==> src/rtl/matrix_writer.sv <==
// matrix_writer
//
// Streaming window writer. It accepts one 8-bit pixel per valid/ready handshake
// and stores it into a SIZE x SIZE matrix in raster order: x advances fastest,
// then y. When the last cell (SIZE-1, SIZE-1) is written, the window is marked
// complete. The writer then holds the matrix frozen until the consumer pulses
// window_consume. The output matrix is addressed out[x][y], which matches the
// indexed matrix reader downstream.
//
// Ports
//   clk            system clock, rising-edge active
//   rst            synchronous active-high reset; returns all state and out to zero
//   pix_in         pixel value offered this cycle
//   pix_valid      pix_in is valid this cycle
//   pix_ready      writer accepts a pixel this cycle (combinational, gated by clear)
//   clear          synchronous abort of the current fill; out is left untouched
//   window_consume one-cycle pulse: the consumer has taken the window
//   out            window matrix, out[x][y]
//   window_valid   out holds a complete window
//   cur_x, cur_y   cell that the next accepted pixel will be written to

module matrix_writer #(
  parameter int unsigned SIZE = 3  // legal range 2..15
) (
  input  logic                             clk,
  input  logic                             rst,
  input  logic [7:0]                       pix_in,
  input  logic                             pix_valid,
  output logic                             pix_ready,
  input  logic                             clear,
  input  logic                             window_consume,
  output logic [SIZE-1:0][SIZE-1:0][7:0]   out,
  output logic                             window_valid,
  output logic [3:0]                       cur_x,
  output logic [3:0]                       cur_y
);

  // Width of an index into one matrix dimension.
  localparam int unsigned IdxW = $clog2(SIZE);
  localparam logic [3:0]  Last = 4'(SIZE - 1);

  typedef enum logic [0:0] {
    StFill,
    StFull
  } state_e;

  state_e                           state_q, state_d;
  logic [3:0]                       cur_x_q, cur_x_d;
  logic [3:0]                       cur_y_q, cur_y_d;
  logic [SIZE-1:0][SIZE-1:0][7:0]   out_q, out_d;

  logic            accept;
  logic [IdxW-1:0] sel_x;
  logic [IdxW-1:0] sel_y;

  // pix_ready already excludes clear, so an accept can never coincide with an abort.
  assign pix_ready = (state_q == StFill) && !clear;
  assign accept    = pix_valid && pix_ready;

  // The counters never exceed SIZE-1, so the dropped upper bits are always zero.
  assign sel_x = cur_x_q[IdxW-1:0];
  assign sel_y = cur_y_q[IdxW-1:0];

  // Next-state logic for the FSM, the raster counters and the matrix.
  always_comb begin
    state_d = state_q;
    cur_x_d = cur_x_q;
    cur_y_d = cur_y_q;
    out_d   = out_q;

    if (clear) begin
      // Abort the fill. Keep the stale matrix; a new fill overwrites it in place.
      state_d = StFill;
      cur_x_d = '0;
      cur_y_d = '0;
    end else begin
      unique case (state_q)
        StFill: begin
          if (accept) begin
            out_d[sel_x][sel_y] = pix_in;
            if (cur_x_q == Last) begin
              cur_x_d = '0;
              if (cur_y_q == Last) begin
                cur_y_d = '0;
                state_d = StFull;
              end else begin
                cur_y_d = cur_y_q + 4'd1;
              end
            end else begin
              cur_x_d = cur_x_q + 4'd1;
            end
          end
        end
        StFull: begin
          if (window_consume) begin
            state_d = StFill;
          end
        end
        default: state_d = StFill;
      endcase
    end
  end

  always_ff @(posedge clk) begin
    if (rst) begin
      state_q <= StFill;
      cur_x_q <= '0;
      cur_y_q <= '0;
      out_q   <= '0;
    end else begin
      state_q <= state_d;
      cur_x_q <= cur_x_d;
      cur_y_q <= cur_y_d;
      out_q   <= out_d;
    end
  end

  // A window is complete exactly while the writer sits in FULL.
  assign window_valid = (state_q == StFull);
  assign out          = out_q;
  assign cur_x        = cur_x_q;
  assign cur_y        = cur_y_q;

endmodule

==> config.mk <==
export PLATFORM = asap7
export DESIGN_NAME = matrix_writer
export DESIGN_NICKNAME = d
export VERILOG_FILES = /design/src/rtl/matrix_writer.sv
export SDC_FILE = /design/constraint.sdc
export NUM_CORES = 1
export LEC_CHECK = 0
export CAP_MARGIN = 20
export CORE_ASPECT_RATIO = 1.5
export CORE_MARGIN = 3
export CORE_UTILIZATION = 50
export CORNER = TC
export DETAILED_ROUTE_END_ITERATION = 8
export DONT_BUFFER_PORTS = 1
export GPL_ROUTABILITY_DRIVEN = 0
export PLACE_DENSITY = 0.68
export SETUP_SLACK_MARGIN = 50.0
export SYNTH_ARGS = -nofsm -noshare
export SYNTH_HDL_FRONTEND = slang
export SYNTH_SLANG_ARGS = --single-unit
==> constraint.sdc <==
# times in ps, capacitances in fF
create_clock -name clk -period 330 [get_ports clk]
set_input_delay 16.5 -clock clk [delete_from_list [all_inputs] [get_ports clk]]
set_output_delay 16.5 -clock clk [all_outputs]
set_load 5 [all_outputs]
==> results of run 1 <==
[per-stage QoR]
step | hold WS, ps | power (W) | utilization (%) | cell area [µm²]
floorplan | 29.71 | 0.0003312 | - | 52.43
finish | 7.294 | 0.0005123 | 56.13 | 56.72
CTS | 0.05590 | 0.0005116 | 55.56 | 56.13
global route | 4.589 | 0.0005232 | 56.13 | 56.72
detailed placement | 31.56 | 0.0003301 | 51.83 | 52.37
global placement | 30.80 | 0.0003300 | 51.83 | 52.37
[flip-flops by register name (all words and copies together), names as in the netlist]
signal and count:
cur_x 4, cur_y 4, out 72, window_valid 1
[final cells by class]
cell class,instances,area share (%)
Multi-Input combinational cell,200,37.48
Timing Repair Buffer,44,6.144
Sequential cell,81,41.72
Tap cell,90,4.627
Clock inverter,3,0.4370
Inverter,85,6.992
Clock buffer,13,2.596
[routing by layer]
layer	routed length [µm]	track usage [%]	vias up
M7	0	0	-
M6	0	0	0
M5	73	2.218	0
M4	181	3.655	62
M3	655	11.96	226
M2	438	10.50	1988
M1	-	-	1378
[cell families after synthesis]
kind of cell,after synthesis,share of synthesized area [%]
simple gates,57,11.40
compound gates,139,28.00
xor+xnor,3,0.9177
buf+inv,112,14.63
flops,81,45.05
[cells in the mapped netlist]
cell type | count | share of area (%)
OR3x1 | 1 | 0.17
NOR2x1 | 5 | 0.83
INVx3 | 2 | 0.28
INVx8 | 1 | 0.28
NAND2x2 | 3 | 0.83
AND4x1 | 1 | 0.19
AND2x2 | 7 | 1.2
AO31x2 | 2 | 0.89
AND3x1 | 4 | 0.67
OR4x2 | 1 | 0.22
XNOR2x2 | 3 | 0.92
AND5x1 | 3 | 0.67
BUFx12f | 6 | 3.0
BUFx2 | 10 | 1.4
AND5x2 | 3 | 1.7
INVx6 | 1 | 0.22
OA211x2 | 73 | 16
AO21x1 | 58 | 9.7
DFFHQNx1 | 81 | 45
INVx2 | 1 | 0.11
OA21x2 | 5 | 0.97
BUFx3 | 3 | 0.50
BUFx6f | 7 | 1.9
AOI21x1 | 1 | 0.22
INVx1 | 80 | 6.7
OR5x1 | 2 | 0.44
NAND2x1 | 26 | 4.3
OR4x1 | 1 | 0.19
BUFx4f | 1 | 0.22
[cells in the final DEF, fill, tap and decap left out, types with 4 or more instances in the layout]
| cell | count |
|---|---|
| AND2x2 | 7 |
| AND3x1 | 4 |
| AND5x1 | 4 |
| AO21x1 | 58 |
| BUFx2 | 29 |
| BUFx3 | 14 |
| BUFx4 | 9 |
| DFFHQNx1 | 78 |
| INVx1 | 80 |
| INVx3 | 4 |
| NAND2x1 | 26 |
| NOR2x1 | 5 |
| OA211x2 | 73 |
| OA21x2 | 5 |
[timing repair]
action / in CTS / in global routing
endpoints found under the hold margin: 79 / 20
gates cloned: 1 / 0
hold buffers: 26 / 3
setup endpoints to repair: 47 / 27
setup buffers: 0 / 4
pin swaps: 1 / 0
resized for setup: 2 / 1
[final timing paths]
check	start	to
min reg2reg	out[50]$_SDFFE_PP0P_	out[50]$_SDFFE_PP0P_
max reg2reg	cur_x[0]$_SDFFE_PP0P_	out[42]$_SDFFE_PP0P_
min	clear	cur_y[3]$_SDFFE_PP0P_
max	cur_x[0]$_SDFFE_PP0P_	out[42]$_SDFFE_PP0P_
[worst max-delay path, stage by stage (launching register included)]
cell and delay [ps]:
DFFHQNx2 83, INVx8 18, AND5x2 69, BUFx3 39, AO21x1 22, OA211x2 26
[power groups by stage]
stage               logic (W)  registers (W)  clock network, W
global route        0.0000351       0.000294          0.000194
finish              0.0000335       0.000294          0.000184
CTS                 0.0000326       0.000294          0.000185
floorplan           0.0000249       0.000306                 0
global placement    0.0000231       0.000307                 0
detailed placement  0.0000232       0.000307                 0
==> metrics.yaml, run 1 <==
firstDrtPassIters: 4
avgSynthCellArea_um2: 0.1338
p_sw_w: 0.0001260
clk_pin_slew_ps: 25
die_w_um: 14.36
layout.nets: 434
multiInputGateArea_um2: 21.26
nFillCells: 531
drv_slew: 0
finClkSkew_ps: 3.553
p_int_w: 0.0003862
cp-start-kind: "flop"
hold_class: "input port to flop"
cts_tree: "built"
syn_inst: 392
cp.required_ps: 383
ioPinCount: 95
power_frac_clock_pct: 36.0
setup_viol: 0
status: "completed"
p_leak_nw: 55.52
root_buffer: "BUFx4"
routed_wl_um: 1348
drt-wirelength-per-cell_um: 2.612
timing.final.ws_setup_ps: 59.01
pwr-share-comb_pct: 6.5
port_buffers: 0
rrSetupSlack_ps: 59
slew_headroom_pct: 53.39
hold_viol_final: 0
yosysSeqAreaShare_pct: 45.05
insertion_delay_ps: 63
criticalPathCategory: "flop to flop"
fin_crit_ps: 271.0
die_area_um2: 266.2
clock_sinks: 81
swShare_pct: 24.60
worst_ep_arrival_time_ps: 324
max_freq_mhz: 3690
seqCellArea_um2: 23.66
power_density_nw_per_um2: 9032
dp_cells: 466
critical_path_peak_fanout: 16
core_area_um2: 101.0
min_period_over_period_pct: 82.12
numCtsBuffers: 9
p_seq_share_pct: 57.4
maxCapViolations: 0
gr-total-overflow: 0
num_vias: 3654
grt_pass1_wl_um: 1931
ir_drop_mv: 2.115
dp_hpwl_um: 975.5
cp-end-kind: "flop"
grtUsageTotal_pct: 5.819
cts_buffer_depth: 2
synth-seq-cells: 81
drive_above_1_share_pct: 38.73
worst_slew_pin_slew_ps: 149.2
htreeDepth: 3
syn_area_um2: 52.43
grt_max_degree: 48
syn-num-nets: 405
vias_per_cell: 7.081
rows: 45
drcViolationCount: 0
area_delta_synth_final_pct: 8.175
tns_ps: 0
stdcell_count: 516
start_util_pct: 51.89
die_height_um: 18.54
postRouteAntennaNets: 0
ys_warn_count: 1
r2r_cells: 5
post-place-ws_ps: 45.42
synth.distinct_cells: 29
grt_pass1_vias: 3214
antenna_cells: 0
rsz0062_at_grt: "false"
initialDrtViolationCount: 106
hold_depth: 3
Note: power is estimated with default switching activity, not from simulation.
==> run 2: changes to the inputs <==
==> constraint.sdc (replaced) <==
# times in ps, capacitances in fF
create_clock -name clk -period 260 [get_ports clk]
set_input_delay 13 -clock clk [delete_from_list [all_inputs] [get_ports clk]]
set_output_delay 13 -clock clk [all_outputs]
set_load 5 [all_outputs]
==> run 2 against run 1 <==
  * Critical path depth is the same
  * Flip-flop and latch count is the same
  * Non-clock buffer count grew 29
  * Fmax grew 11%
  * Total power grew 25%
  * Register-to-register slack lost 42 ps
  * Clock skew grew 0.92 ps
==> metrics.yaml, run 2 (same netlist as run 1, synthesis figures left out) <==
grt_max_degree: 73  # was 48
worst_path_most_repeated_cell: "BUFx6f"
critical_path.slowest_cell: "DFFHQNx2"  # unchanged
port_buffers: 0  # unchanged
min_period_over_period_pct: 93.50  # was 82.12%
ir_drop_mv: 2.347  # was 2.115 mV
cp-start-kind: "flop"  # unchanged
clock_sinks: 81  # unchanged
dr_wl_m4_um: 210  # was 181 µm
die_height_um: 18.54  # unchanged
postRouteAntennaNets: 0  # unchanged
worst_slew_pin_slew_ps: 83.57  # was 149.2 ps
maxCapViolations: 0  # unchanged
largest_reg_flops: 72  # unchanged
slew_headroom_pct: 73.89  # was 53.39%
drive_above_1_share_pct: 44.40  # was 38.73%
rsz0062_at_grt: "true"  # was false
drcViolationCount: 0  # unchanged
cp_top_family: "flip-flops"  # unchanged
fin_crit_ps: 243.1  # was 271.0 ps
final_cell_mix: "INVx1, DFFHQNx1, OA211x2"  # unchanged
worst_ep_arrival_time_ps: 294  # was 324 ps
firstDrtPassIters: 4  # unchanged
fin_total_pwr_w: 0.0006421  # was 0.0005123 W
status: "completed"  # unchanged
numCtsBuffers: 9  # unchanged
cpPeakStageDelay_ps: 75  # was 83 ps
vias_per_cell: 7.075  # was 7.081
criticalPathCategory: "flop to flop"  # unchanged
critical_path_peak_fanout: 7  # was 16
htreeDepth: 3  # unchanged
top_layer: "M5"  # unchanged
mostFrequentLayoutCell: "INVx1"  # unchanged
timing.final.ws_setup_ps: 16.89  # was 59.01 ps
drt-wirelength-per-cell_um: 2.629  # was 2.612 µm
die_w_um: 14.36  # unchanged
path_cells: "BUFx6f, AND5x2, BUFx6f, AO21x1, OA211x2"  # was INVx8, AND5x2, BUFx3, AO21x1, OA211x2
layout.nets: 464  # was 434
setup_viol: 0  # unchanged
cts_buffer_depth: 2  # unchanged
area_delta_synth_final_pct: 18.58  # was 8.175%
num_vias: 3856  # was 3654
insertion_delay_ps: 64  # was 63 ps
max_freq_mhz: 4113  # was 3690 MHz
hold_viol_final: 0  # unchanged
grt_pass1_wl_um: 2055  # was 1931 µm
path_buf_inv: 2  # unchanged
utilization_pct: 61.53  # was 56.13%
wl_m3_um: 701  # was 655 µm
post-place-ws_ps: -2.102  # was 45.42 ps
m2_length_um: 432  # was 438 µm
dp_hpwl_um: 970.9  # was 975.5 µm
clk_pin_slew_ps: 24  # was 25 ps
p_leak_nw: 68.97  # was 55.52 nW
routed_wl_um: 1433  # was 1348 µm
antenna_cells: 0  # unchanged
root_buffer: "BUFx4"  # unchanged
drv_slew: 0  # unchanged
finClkSkew_ps: 4.474  # was 3.553 ps
die_area_um2: 266.2  # unchanged
ioPinCount: 95  # unchanged
core_area_um2: 101.0  # unchanged
hold_class: "input port to flop"  # unchanged
power_density_nw_per_um2: 10330  # was 9032 nW/µm²
cp-end-kind: "flop"  # unchanged
cts_tree: "built"  # unchanged
start_util_pct: 51.89  # unchanged
initialDrtViolationCount: 102  # was 106
grt_pass1_vias: 3519  # was 3214
tns_ps: 0  # unchanged
grtUsageTotal_pct: 6.234  # was 5.819%
gr-total-overflow: 0  # unchanged
rows: 45  # unchanged
cp.required_ps: 311  # was 383 ps
==> run 2: cell types whose count changed in the layout (fill, tap and decap cells not counted), sizes merged <==
| cell | previous run | this run |
|---|---|---|
| AND2 | 7 | 9 |
| INV | 88 | 87 |
| AND5 | 7 | 6 |
| BUF | 57 | 86 |
==> run 2: worst register-to-register path, stage by stage, from the launching register on <==
cell and delay, ps:
DFFHQNx2 75, BUFx6f 27, AND5x2 50, BUFx6f 29, AO21x1 22, OA211x2 27
==> run 2: cell type report <==
type / count / area [µm²]
clock buffer: 13 / 1.385
timing repair buffer: 73 / 8.019
clock inverter: 2 / 0.1458
sequential: 81 / 23.65
fill: 526 / 38.87
inverter: 85 / 4.039
multi-input combinational: 201 / 22.31
tap: 90 / 2.624
==> run 2: worst paths after layout <==
kind | startpoint | to | slack [ps] | cells after the start
setup / recovery | cur_x[1]$_SDFFE_PP0P_ | out[45]$_SDFFE_PP0P_ | 17 | 5
hold / removal | clear | cur_y[0]$_SDFFE_PP0P_ | 6 | 3
setup reg to reg | cur_x[1]$_SDFFE_PP0P_ | out[45]$_SDFFE_PP0P_ | 17 | 5
hold reg to reg | out[6]$_SDFFE_PP0P_ | out[6]$_SDFFE_PP0P_ | 82 | 2
==> run 2: report_power, final <==
group | internal (W) | switching [W] | total [W]
Combinational | 0.0000186 | 0.0000303 | 0.0000490
Sequential | 0.000371 | 0.00000221 | 0.000373
Clock | 0.0000960 | 0.000124 | 0.000220
Total | 0.000485 | 0.000156 | 0.000642
==> run 2: metrics by stage <==
stage / hold WS, ps / area, µm² / instances
after global placement: 28.41 / 53.20 / 470
final: 5.701 / 62.17 / 545
after detailed placement: 27.95 / 53.20 / 470
after floorplan: 26.21 / 53.03 / 392
after global routing: 2.246 / 62.17 / 545
after CTS: 3.596 / 61.15 / 540
==> run 2: routing by layer <==
layer / track usage (%) / vias to the layer above
M6: 0 / 0
M3: 13.07 / 264
M7: 0 / -
M5: 2.664 / 0
M4: 4.474 / 71
M1: - / 1435
M2: 10.22 / 2086
==> run 2: timing repair <==
action / 4_1_cts / 5_1_grt
setup buffers: 23 / 4
hold buffers: 27 / 0
gates cloned: 5 / 1
gates resized for setup: 38 / 5
pin swaps: 43 / 43
endpoints found under the hold margin: 81 / 0
endpoints found under the setup margin: 79 / 81
